==> config.mk <==
export PLATFORM = ihp-sg13g2
export DESIGN_NAME = obi_wb_bridge
export DESIGN_NICKNAME = d
export VERILOG_FILES = /design/src/rtl/obi_wb_bridge.sv
export SDC_FILE = /design/constraint.sdc
export NUM_CORES = 1
export LEC_CHECK = 0
export ABC_AREA = 0
export BUFFER_PORTS_ARGS = -buffer_cell sg13g2_buf_2
export CAP_MARGIN = 10
export CORE_MARGIN = 20
export CORE_UTILIZATION = 37
export CTS_CLUSTER_DIAMETER = 120
export DETAILED_ROUTE_END_ITERATION = 16
export HOLD_SLACK_MARGIN = 0.12
export PLACE_DENSITY_LB_ADDON = 0.2
export SYNTH_ARGS = -nofsm -noshare
export SYNTH_HDL_FRONTEND = slang
export SYNTH_SLANG_ARGS = --single-unit
==> constraint.sdc <==
create_clock -name clk -period 3.1 [get_ports clk]
set_input_delay 0.775 -clock clk [delete_from_list [all_inputs] [get_ports clk]]
set_output_delay 0.775 -clock clk [all_outputs]
set_load 0.05 [all_outputs]
==> src/rtl/obi_wb_bridge.sv <==
// Bridge from a core's req/gnt/rvalid memory port to a single-master Wishbone bus.
// Accepted requests are queued in a small FIFO and answered strictly in order.
module obi_wb_bridge #(
   parameter int ADDR_WIDTH     = 32,
   parameter int DATA_WIDTH     = 32,
   parameter int DEPTH          = 2,
   parameter int TIMEOUT_CYCLES = 0
) (
   input  logic                      clk,
   input  logic                      rst_n,
   // core side
   input  logic                      req_i,
   output logic                      gnt_o,
   input  logic [ADDR_WIDTH-1:0]     addr_i,
   input  logic                      we_i,
   input  logic [DATA_WIDTH/8-1:0]   be_i,
   input  logic [DATA_WIDTH-1:0]     wdata_i,
   output logic                      rvalid_o,
   output logic [DATA_WIDTH-1:0]     rdata_o,
   output logic                      err_o,
   // Wishbone side
   output logic                      cyc_o,
   output logic                      stb_o,
   output logic                      we_o,
   output logic [DATA_WIDTH/8-1:0]   sel_o,
   output logic [ADDR_WIDTH-1:0]     addr_o,
   output logic [DATA_WIDTH-1:0]     data_o,
   input  logic [DATA_WIDTH-1:0]     data_i,
   input  logic                      ack_i,
   input  logic                      err_i,
   output logic                      busy_o
);

   localparam int BE_WIDTH = DATA_WIDTH / 8;
   localparam int PTR_W    = (DEPTH > 1) ? $clog2(DEPTH) : 1;
   localparam int CNT_W    = $clog2(DEPTH + 1);
   localparam int TO_W     = (TIMEOUT_CYCLES > 0) ? $clog2(TIMEOUT_CYCLES + 1) : 1;

   typedef enum logic {
      S_IDLE = 1'b0,
      S_BUS  = 1'b1
   } state_t;

   state_t r_state;
   state_t w_state_next;

   logic [ADDR_WIDTH-1:0] r_addr_mem  [DEPTH];
   logic                  r_we_mem    [DEPTH];
   logic [BE_WIDTH-1:0]   r_be_mem    [DEPTH];
   logic [DATA_WIDTH-1:0] r_wdata_mem [DEPTH];

   logic [PTR_W-1:0]      r_wr_ptr;
   logic [PTR_W-1:0]      r_rd_ptr;
   logic [CNT_W-1:0]      r_count;

   logic                  r_rvalid;
   logic                  r_err;
   logic [DATA_WIDTH-1:0] r_rdata;

   logic                  w_bus;
   logic                  w_push;
   logic                  w_end;
   logic                  w_timeout;
   logic                  w_resp_err;
   logic                  w_head_we;

   function automatic logic [PTR_W-1:0] ptr_inc(input logic [PTR_W-1:0] p);
      return (p == PTR_W'(DEPTH - 1)) ? '0 : p + 1'b1;
   endfunction

   // No bypass: a slot freed by this cycle's pop is only usable next cycle.
   assign gnt_o     = rst_n & req_i & (r_count < CNT_W'(DEPTH));
   assign w_push    = req_i & gnt_o;
   assign w_bus     = (r_state == S_BUS);
   assign w_head_we = r_we_mem[r_rd_ptr];

   assign w_end      = w_bus & (ack_i | err_i | w_timeout);
   assign w_resp_err = err_i | (~ack_i & w_timeout);

   // Request storage; contents need no reset since count/pointers gate them.
   always_ff @(posedge clk) begin
      if (w_push) begin
         r_addr_mem[r_wr_ptr]  <= addr_i;
         r_we_mem[r_wr_ptr]    <= we_i;
         r_be_mem[r_wr_ptr]    <= be_i;
         r_wdata_mem[r_wr_ptr] <= wdata_i;
      end
   end

   always_ff @(posedge clk or negedge rst_n) begin
      if (!rst_n) begin
         r_wr_ptr <= '0;
         r_rd_ptr <= '0;
         r_count  <= '0;
      end else begin
         if (w_push) begin
            r_wr_ptr <= ptr_inc(r_wr_ptr);
         end
         if (w_end) begin
            r_rd_ptr <= ptr_inc(r_rd_ptr);
         end
         case ({w_push, w_end})
            2'b10:   r_count <= r_count + 1'b1;
            2'b01:   r_count <= r_count - 1'b1;
            default: r_count <= r_count;
         endcase
      end
   end

   always_ff @(posedge clk or negedge rst_n) begin
      if (!rst_n) begin
         r_state <= S_IDLE;
      end else begin
         r_state <= w_state_next;
      end
   end

   always_comb begin
      w_state_next = r_state;
      case (r_state)
         S_IDLE: begin
            if (w_push || (r_count != '0)) begin
               w_state_next = S_BUS;
            end
         end
         S_BUS: begin
            // Stay on the bus if anything remains after the pop, including a same-cycle push.
            if (w_end && !((r_count > CNT_W'(1)) || w_push)) begin
               w_state_next = S_IDLE;
            end
         end
         default: w_state_next = S_IDLE;
      endcase
   end

   generate
      if (TIMEOUT_CYCLES > 0) begin : g_timeout
         logic [TO_W-1:0] r_tcnt;

         always_ff @(posedge clk or negedge rst_n) begin
            if (!rst_n) begin
               r_tcnt <= '0;
            end else if (!w_bus || w_end) begin
               r_tcnt <= '0;
            end else if (r_tcnt != TO_W'(TIMEOUT_CYCLES)) begin
               r_tcnt <= r_tcnt + 1'b1;
            end
         end

         assign w_timeout = w_bus & (r_tcnt == TO_W'(TIMEOUT_CYCLES - 1));
      end else begin : g_no_timeout
         assign w_timeout = 1'b0;
      end
   endgenerate

   always_ff @(posedge clk or negedge rst_n) begin
      if (!rst_n) begin
         r_rvalid <= 1'b0;
         r_err    <= 1'b0;
         r_rdata  <= '0;
      end else if (w_end) begin
         r_rvalid <= 1'b1;
         r_err    <= w_resp_err;
         r_rdata  <= (!w_resp_err && !w_head_we) ? data_i : '0;
      end else begin
         r_rvalid <= 1'b0;
         r_err    <= 1'b0;
         r_rdata  <= '0;
      end
   end

   assign cyc_o  = w_bus;
   assign stb_o  = w_bus;
   assign we_o   = w_bus & w_head_we;
   assign sel_o  = w_bus ? r_be_mem[r_rd_ptr]    : '0;
   assign addr_o = w_bus ? r_addr_mem[r_rd_ptr]  : '0;
   assign data_o = w_bus ? r_wdata_mem[r_rd_ptr] : '0;

   assign rvalid_o = r_rvalid;
   assign err_o    = r_err;
   assign rdata_o  = r_rdata;
   assign busy_o   = w_bus | (r_count != '0);

endmodule

==> impl_metrics.tcl, run 1 <==
set metrics [dict create \
    die-width_um 236 \
    ir_drop_mv 4.83 \
    drt-initial-drc-count 130 \
    dr.pass1.iters 3 \
    drv_slew 0 \
    slew_headroom_pct 84.5 \
    worstHoldStart "r_wr_ptr$_DFFE_PN0P_" \
    min_period_over_period_pct 75.1 \
    cts_tree "built" \
    critical_path_class "reg2out" \
    tap_cells 0 \
    synth_area_leaders "dfrbpq_1, mux2_1, and2_1" \
    place_area_sq_mm 0.0169 \
    dpl.cell_count 910 \
    drt-total-wl_mm 26.9 \
    nets 1067 \
    port_buffers 212 \
    n_antenna_cell 0 \
    synthFlopType "dfrbpq_1" \
    power.density_mw_per_mm2 578 \
    syn-cell-area_sq_mm 0.0142 \
    p_total_mw 10.7 \
    rsz0062_at_grt "no" \
    initial_core_util_pct 37.7 \
    core_sq_mm 0.0377 \
    grt.total_usage_pct 6.49 \
    post-route-util_pct 49.1 \
    power.leakage_nw 1330 \
    dieHeight_um 236 \
    dp_slack_ns 0.856 \
    reg2regPathDepth 8 \
    critPathArrivalTime_ns 1.55 \
    syn_avg_cell_area_sq_um 26.0 \
    grt_max_degree 17 \
    clock_skew_ns 0.00382 \
    clkTransAtPathRegs_ns 0.03 \
    grt_pass1_wl_mm 40.3 \
    wirelength_metal2_mm 14.3 \
    syn_inst 546 \
    die_area_sq_mm 0.0556 \
    layout_setup_ws_ns 0.773 \
    cts_root_buf "buf_8" \
    drive_above_1_share_pct 27.7 \
    synth.top_cell.area_share_pct 61.1 \
    ys_warn_count 1 \
    rows 51 \
    setup_violations 0 \
    grt_pass1_vias 5651 \
    yosysMostFrequentCell "mux2_1" \
    fin_area_sq_mm 0.0185 \
    route.detailed.drc 0 \
    synth_seq_area_share_pct 61.1 \
    synthTopCellsByCount "mux2_1, dfrbpq_1, and2_1" \
    drv_fanout 1 \
    yosysTopAreaCell "dfrbpq_1" \
    clk_latency_ns 0.37 \
    finalHoldViolCount 0 \
    cts_max_level 5 \
    cts_buffers 49 \
    avgRoutedWirePerCell_um 27.6 \
    cp-start-kind "flip-flop" \
    r2r_start "r_rd_ptr$_DFFE_PN0P_" \
    vias 4830 \
    required_ns 2.32 \
    postRouteAntennaNets 0 \
    cp_max_fo 8 \
    place.gp.congestion 0.533 \
    cts_hold_buf 0 \
    hold_class "reg2reg" \
    holdPathStages 1 \
    antenna_found_initial 0 \
    hold_end "r_wr_ptr$_DFFE_PN0P_" \
    ios 213 \
    r2r_end "rdata_o[3]$_DFF_PN0_" \
    max_freq_mhz 430 \
    outcome "finished with violations" \
    fin_tns_setup_ns 0 \
    cp-end-kind "output pin" \
    maxCapViolCount 0 \
    dr_wl_metal4_um 12 \
    ys_ff_latch 177 \
    violations "fanout limit" \
    worst_slew_pin_slew_ns 0.389 \
    final_cells 974 \
    period_needed_ns 2.33 \
    syn_to_final_growth_pct 30.2 \
    ctsResizeCount 0 \
    cts_sinks 177 \
    vias_per_cell 4.96 \
    synth.distinct_cells 19 \
    cts_buffer_depth 3 \
    wl_metal3_mm 12.5 \
    postCtsSetupBuffers 0 \
    hpwl_mm 21.5 \
    hold_ws_ns 0.297 \
    grt-ovfl-total 0 \
    r2r_slack_ns 1.40 \
]
-- power breakdown --
group / internal [mW] / switching, mW
clock: 1.54 / 0.724
sequential: 4.43 / 0.311
combinational: 1.63 / 2.03
total: 7.61 / 3.06
-- registers in the layout (all words and copies together), names as in the netlist --
name	count
cyc_o	1
rvalid_o	1
r_rd_ptr	1
r_count	2
err_o	1
r_wdata_mem	64
r_be_mem	8
rdata_o	32
r_wr_ptr	1
r_addr_mem	64
r_we_mem	2
-- area by class of cell --
cell class                      count  area (sq um)
Clock buffer                       49          1500
Clock inverter                     15          81.6
Fill cell                        2121         19200
Inverter                            3          16.3
Multi-Input combinational cell    327          4880
Sequential cell                   177          8670
Tie cell                          138          1000
Timing Repair Buffer              265          2320
-- placed cells by master (no fill, tap or decap) --
cell	n
or4_1	1
buf_1	45
buf_8	33
tiehi	138
xnor2_1	4
buf_16	16
and2_1	103
nand3_1	2
inv_1	18
mux2_1	207
or3_1	1
nand2b_1	1
nand3b_1	1
nor2_1	2
nor3_2	1
o21ai_1	3
buf_2	220
dfrbpq_1	177
nand2_1	1
-- per-layer routing --
layer,track usage [%],share of wire (%),vias to the layer above
Metal2,15.4,53,2118
Metal3,11.0,47,2
Metal1,-,-,2710
Metal5,0,0,-
Metal4,0,0.045,0
-- how the worst max path moves through the flow --
stage / from / end / slack (ns) / depth (start not counted)
4_1_cts: r_rd_ptr$_DFFE_PN0P_ / addr_o[27] / 0.70 / 5
2_1_floorplan: req_i / gnt_o / 1.22 / 3
5_1_grt: r_rd_ptr$_DFFE_PN0P_ / addr_o[28] / 0.60 / 5
6_report: r_rd_ptr$_DFFE_PN0P_ / addr_o[27] / 0.77 / 5
3_5_place_dp: rst_n / gnt_o / 0.86 / 4
3_3_place_gp: rst_n / gnt_o / 0.86 / 4
-- critical path, cell delays in order (launching register included) --
cell	delay, ns
dfrbpq_1	0.24
buf_1	0.24
buf_1	0.25
mux2_1	0.22
and2_1	0.09
buf_2	0.14
-- cells by family (layout without fill, tap and decap cells) --
family | after synthesis | after routing | share of synthesized area (%)
other | 1 | 138 | 0.0511
buffers and inverters | 41 | 332 | 4.45
AND/OR/NAND/NOR | 113 | 113 | 7.33
flip-flops | 177 | 177 | 61.1
AO/OA/AOI/OAI | 3 | 3 | 0.192
XOR/XNOR | 4 | 4 | 0.409
multiplexers | 207 | 207 | 26.5
Power figures use the tool's default switching activity.
==> run 2: changes to the inputs <==
--- a/config.mk
+++ b/config.mk
@@ -5,7 +5,7 @@
 export SDC_FILE = /design/constraint.sdc
 export NUM_CORES = 1
 export LEC_CHECK = 0
-export ABC_AREA = 0
+export ABC_AREA = 1
 export BUFFER_PORTS_ARGS = -buffer_cell sg13g2_buf_2
 export CAP_MARGIN = 10
 export CORE_MARGIN = 20
==> constraint.sdc (replaced) <==
create_clock -name clk -period 2.2 [get_ports clk]
set_input_delay 0.55 -clock clk [delete_from_list [all_inputs] [get_ports clk]]
set_output_delay 0.55 -clock clk [all_outputs]
set_load 0.05 [all_outputs]
==> impl_metrics.tcl, run 2 <==
set metrics [dict create \
    cp-end-kind "output pin" \
    vias_per_cell 4.93 \
    avgRoutedWirePerCell_um 22.3 \
    cts_sinks 177 \
    cts_hold_buf 0 \
    tap_cells 0 \
    slowest_delay_ns 0.30 \
    yosysMostFrequentCell "o21ai_1" \
    rows 51 \
    synthFlopType "dfrbpq_1" \
    ys_warn_count 1 \
    clk_latency_ns 0.37 \
    place.gp.congestion 0.529 \
    syn-cell-area_sq_mm 0.0144 \
    vias 6673 \
    die_area_sq_mm 0.0565 \
    synth.distinct_cells 18 \
    slew_headroom_pct 90.8 \
    dr_wl_metal4_um 244 \
    clock_skew_ns 0.00448 \
    cp-start-kind "flip-flop" \
    cts_tree "built" \
    clkTransAtPathRegs_ns 0.03 \
    drt-initial-drc-count 251 \
    synth.top_cell.area_share_pct 60.0 \
    drv_slew 0 \
    pwr-share-seq_pct 45.0 \
    final_cell_mix "buf_2, o21ai_1, inv_1" \
    synthTopCellsByCount "o21ai_1, dfrbpq_1, inv_1" \
    power.density_mw_per_mm2 770 \
    required_ns 1.65 \
    period_needed_ns 2.00 \
    cpMaxStageDelayCell "dfrbpq_1" \
    wl_metal3_mm 13.7 \
    die-width_um 238 \
    layout_commonest_cell "buf_2" \
    hold_class "reg2reg" \
    outcome "finished with violations" \
    syn_to_final_growth_pct 31.8 \
    crit_chain "buf_1, buf_1, o21ai_1, a21oi_1, buf_2" \
    grt_max_degree 17 \
    route.detailed.drc 0 \
    critPathArrivalTime_ns 1.45 \
    min_period_over_period_pct 91.0 \
    cts_buffers 49 \
    port_buffers 212 \
    core_sq_mm 0.0380 \
    p_sw_mw 4.91 \
    worst_slew_pin_slew_ns 0.231 \
    ys_ff_latch 177 \
    maxCapViolCount 0 \
    syn_avg_cell_area_sq_um 16.2 \
    hold_ws_ns 0.285 \
    swShare_pct 33.5 \
    drive_above_1_share_pct 20.4 \
    finalHoldViolCount 0 \
    grt.total_usage_pct 7.02 \
    cp.buffers_inverters 3 \
    critical_path_class "reg2out" \
    top_layer "Metal4" \
    wirelength_metal2_mm 16.2 \
    crit_family "buffers and inverters" \
    n_antenna_cell 0 \
    setup_violations 0 \
    cts_buffer_depth 3 \
    violations "fanout limit" \
    p_int_mw 9.75 \
    cpMostUsedCell "buf_1" \
    dr.pass1.iters 5 \
    yosysTopAreaCell "dfrbpq_1" \
    cp_max_fo 8 \
    max_freq_mhz 500 \
    grt_pass1_wl_mm 45.8 \
    synth_seq_area_share_pct 60.0 \
    dieHeight_um 238 \
    syn_inst 891 \
    cts_max_level 5 \
    drt-total-wl_mm 30.1 \
    grt-ovfl-total 0 \
    postRouteAntennaNets 0 \
    power.leakage_nw 1290 \
    nets 1446 \
    initial_core_util_pct 38.0 \
    synth_area_leaders "dfrbpq_1, o21ai_1, nand2_1" \
    fin_tns_setup_ns 0 \
    ios 213 \
    pwr-share-comb_pct 33.0 \
    antenna_found_initial 0 \
    clock_power_share_pct 22.0 \
    ir_drop_mv 9.91 \
    drv_fanout 1 \
    cts_root_buf "buf_8" \
    grt_pass1_vias 7042 \
    hpwl_mm 23.8 \
    rsz0062_at_grt "no" \
]
run 2: cell types whose count changed after synthesis, sizes merged, moves of 2 or more:
cell   previous run  this run
and2            103         0
o21ai             3       208
xnor2             4         2
buf              38        62
nand3             2         6
nor3              1        32
nand2             1       155
mux2            207         0
a21oi             0        68
inv               3       176
run 2: what timing repair did:
action	in CTS	in global routing
setup buffers	0	0
setup endpoints to repair	0	13
gates resized for setup	0	2
endpoints found under the hold margin	0	0
run 2: cells by family after synthesis:
logic type / count (synthesis) / share of synthesized area, %
xor gates and xnor gates: 2 / 0.201
other: 1 / 0.0502
buffers and inverters: 238 / 11.9
AOI/OAI and AO/OA: 276 / 17.3
and+or+nand+nor: 197 / 10.5
DFF: 177 / 60.0
run 2: metal layers:
layer   vias to the layer above  global-route usage, %
Metal1                     3735                      -
Metal2                     2904                   16.8
Metal4                        0                      0
Metal3                       34                   11.7
Metal5                        -                      0
run 2: path summary, 6_finish.rpt:
kind	endpoint	cells after the start	startpoint	slack, ns
setup / recovery	data_o[28]	5	cyc_o$_DFF_PN0_	0.20
hold reg to reg	r_addr_mem[1][7]$_DFFE_PP_	2	r_addr_mem[1][7]$_DFFE_PP_	0.28
hold / removal	r_addr_mem[1][7]$_DFFE_PP_	2	r_addr_mem[1][7]$_DFFE_PP_	0.28
setup reg to reg	rdata_o[31]$_DFF_PN0_	6	cyc_o$_DFF_PN0_	0.79
min in group asynchronous	rdata_o[1]$_DFF_PN0_	1	rst_n	0.41
max in group asynchronous	r_wr_ptr$_DFFE_PN0P_	3	rst_n	1.29
run 2: stage by stage:
step / total power [mW] / util [%] / instance area, sq um / setup WS, ns / cells
after floorplan: 9.98 / - / 15400 / 0.521 / 1028
after global placement: 11.5 / 45.9 / 17400 / 0.477 / 1289
after detailed placement: 11.5 / 45.9 / 17400 / 0.442 / 1289
after CTS: 14.8 / 50.0 / 19000 / 0.0724 / 1353
after global routing: 15.4 / 50.0 / 19000 / 0.0213 / 1353
final: 14.7 / 50.0 / 19000 / 0.198 / 1353
run 2: area by class of cell:
cell class,count,area [sq um]
fillers,2269,19000
inverters,176,958
tie cells,138,1000
multi-input cells,475,4060
clock inverters,15,81.6
repair buffers,323,2760
flip-flops and latches,177,8670
clock buffers,49,1500
run 2: worst min-delay path, stage by stage, from the launching register on:
cell	delay [ns]
dfrbpq_1	0.17
nand2_1	0.04
o21ai_1	0.04
run 2: power by group through the flow:
| stage | combinational, mW | clock [mW] | sequential, mW |
|---|---|---|---|
| final | 4.84 | 3.23 | 6.59 |
| after global routing | 5.32 | 3.42 | 6.70 |
| after CTS | 4.92 | 3.29 | 6.61 |
| after detailed placement | 4.90 | 0 | 6.64 |
| after global placement | 4.86 | 0 | 6.62 |
| after floorplan | 3.30 | 0 | 6.68 |
==> run 3: changes to the inputs <==
--- a/config.mk
+++ b/config.mk
@@ -13,6 +13,7 @@
 export CTS_CLUSTER_DIAMETER = 120
 export DETAILED_ROUTE_END_ITERATION = 16
 export HOLD_SLACK_MARGIN = 0.12
+export MAX_ROUTING_LAYER = Metal4
 export PLACE_DENSITY_LB_ADDON = 0.2
 export SYNTH_ARGS = -nofsm -noshare
 export SYNTH_HDL_FRONTEND = slang
==> impl_metrics.tcl, run 3 (synthesis gave the netlist of run 2 again) <==
set metrics [dict create \
    outcome "finished with violations" \
    violations "fanout limit" \
    clk_latency_ns 0.37 \
    initial_core_util_pct 38.0 \
    hold_ws_ns 0.285 \
    holdPathStages 2 \
    cts_root_buf "buf_8" \
    rsz0062_at_grt "no" \
    postCtsSetupBuffers 0 \
    r2r_slack_ns 0.79 \
    drv_slew 0 \
    reg2regPathDepth 6 \
    cts_tree "built" \
    cp_max_fo 8 \
    grt_pass1_wl_mm 45.8 \
    port_buffers 212 \
    clock_skew_ns 0.00288 \
    nets 1446 \
    cts_buffers 49 \
    hold_class "reg2reg" \
    drv_fanout 1 \
    grt_pass1_vias 7093 \
    dr.pass1.iters 4 \
    worst_slew_pin_slew_ns 0.232 \
    grt.total_usage_pct 9.71 \
    core_sq_mm 0.0380 \
    ir_drop_mv 9.98 \
    r2r_end "rdata_o[31]$_DFF_PN0_" \
    hpwl_mm 23.8 \
    cts_max_level 5 \
    setup_violations 0 \
    critical_path_class "reg2out" \
    n_antenna_cell 0 \
    slew_headroom_pct 90.7 \
    grt_max_degree 17 \
    cts_hold_buf 0 \
    vias 6676 \
    syn_to_final_growth_pct 31.8 \
    period_needed_ns 2.02 \
    power.density_mw_per_mm2 770 \
    final_cell_mix "buf_2, o21ai_1, inv_1" \
    maxCapViolCount 0 \
    die-width_um 238 \
    place.gp.congestion 0.657 \
    fin_tns_setup_ns 0 \
    fill_cells 2269 \
    hold_end "r_addr_mem[1][7]$_DFFE_PP_" \
    route.detailed.drc 0 \
    r2r_start "cyc_o$_DFF_PN0_" \
    drt-initial-drc-count 257 \
    drt-total-wl_mm 30.2 \
    worstHoldStart "r_addr_mem[1][7]$_DFFE_PP_" \
    antenna_found_initial 0 \
    min_period_over_period_pct 91.7 \
    ios 213 \
    grt-ovfl-total 0 \
    rows 51 \
    fin_area_sq_mm 0.0190 \
    ctsResizeCount 0 \
    p_total_mw 14.6 \
    die_area_sq_mm 0.0565 \
    avgRoutedWirePerCell_um 22.3 \
    vias_per_cell 4.93 \
    power.leakage_nw 1290 \
    postRouteAntennaNets 0 \
    cts_sinks 177 \
    dpl.cell_count 1289 \
    tap_cells 0 \
    cp-start-kind "flip-flop" \
    finalHoldViolCount 0 \
    max_freq_mhz 496 \
    layout_commonest_cell "buf_2" \
    required_ns 1.65 \
    dieHeight_um 238 \
    cp-end-kind "output pin" \
    clkTransAtPathRegs_ns 0.03 \
    cts_buffer_depth 3 \
    critPathArrivalTime_ns 1.47 \
    drive_above_1_share_pct 20.4 \
    final_cells 1353 \
    place_area_sq_mm 0.0174 \
]
==> run 3: cell counts in the layout (fill, tap and decap cells not counted) <==
No cell type changed its count.
==> run 3: stage by stage <==
step	worst slack [ns]	util, %
detailed placement	0.442	45.9
global placement	0.477	45.9
CTS	0.0724	50.0
global route	0.0237	50.0
floorplan	0.521	-
finish	0.183	50.0
==> run 3: layout make-up <==
type                       count  area [sq um]  area share, %
clock buffer                  49          1500           7.90
sequential                   177          8670           45.6
clock inverter                15          81.6          0.429
inverter                     176           958           5.03
multi-input combinational    475          4060           21.3
tie                          138          1000           5.26
timing repair buffer         323          2760           14.5
==> run 3: power breakdown <==
part           internal [mW]  switching, mW
clock                   2.18           1.05
sequential              6.16          0.434
combinational           1.41           3.42
total                   9.75           4.90
==> run 3: worst max path at each step <==
stage	from	end	slack, ns	cells past startpoint
4_1_cts	r_rd_ptr$_DFFE_PN0P_	data_o[15]	0.07	6
6_report	cyc_o$_DFF_PN0_	sel_o[3]	0.18	5
3_5_place_dp	rst_n	r_wdata_mem[0][27]$_DFFE_PP_	0.44	7
3_3_place_gp	rst_n	r_addr_mem[0][0]$_DFFE_PP_	0.48	7
5_1_grt	cyc_o$_DFF_PN0_	sel_o[0]	0.02	5
2_1_floorplan	cyc_o$_DFF_PN0_	addr_o[10]	0.52	5
==> run 3: routing by layer <==
metal,track usage (%),wire length (um),up-vias
Metal1,-,-,3727
Metal2,16.9,16400,2925
Metal3,11.7,13700,24
Metal4,0,120,0
Metal5,-,0,-
==> run 3: critical path, cell delays in order, from the launching register on <==
cell	delay [ns]
dfrbpq_1	0.30
buf_1	0.22
buf_1	0.21
o21ai_1	0.08
a21oi_1	0.10
buf_2	0.17
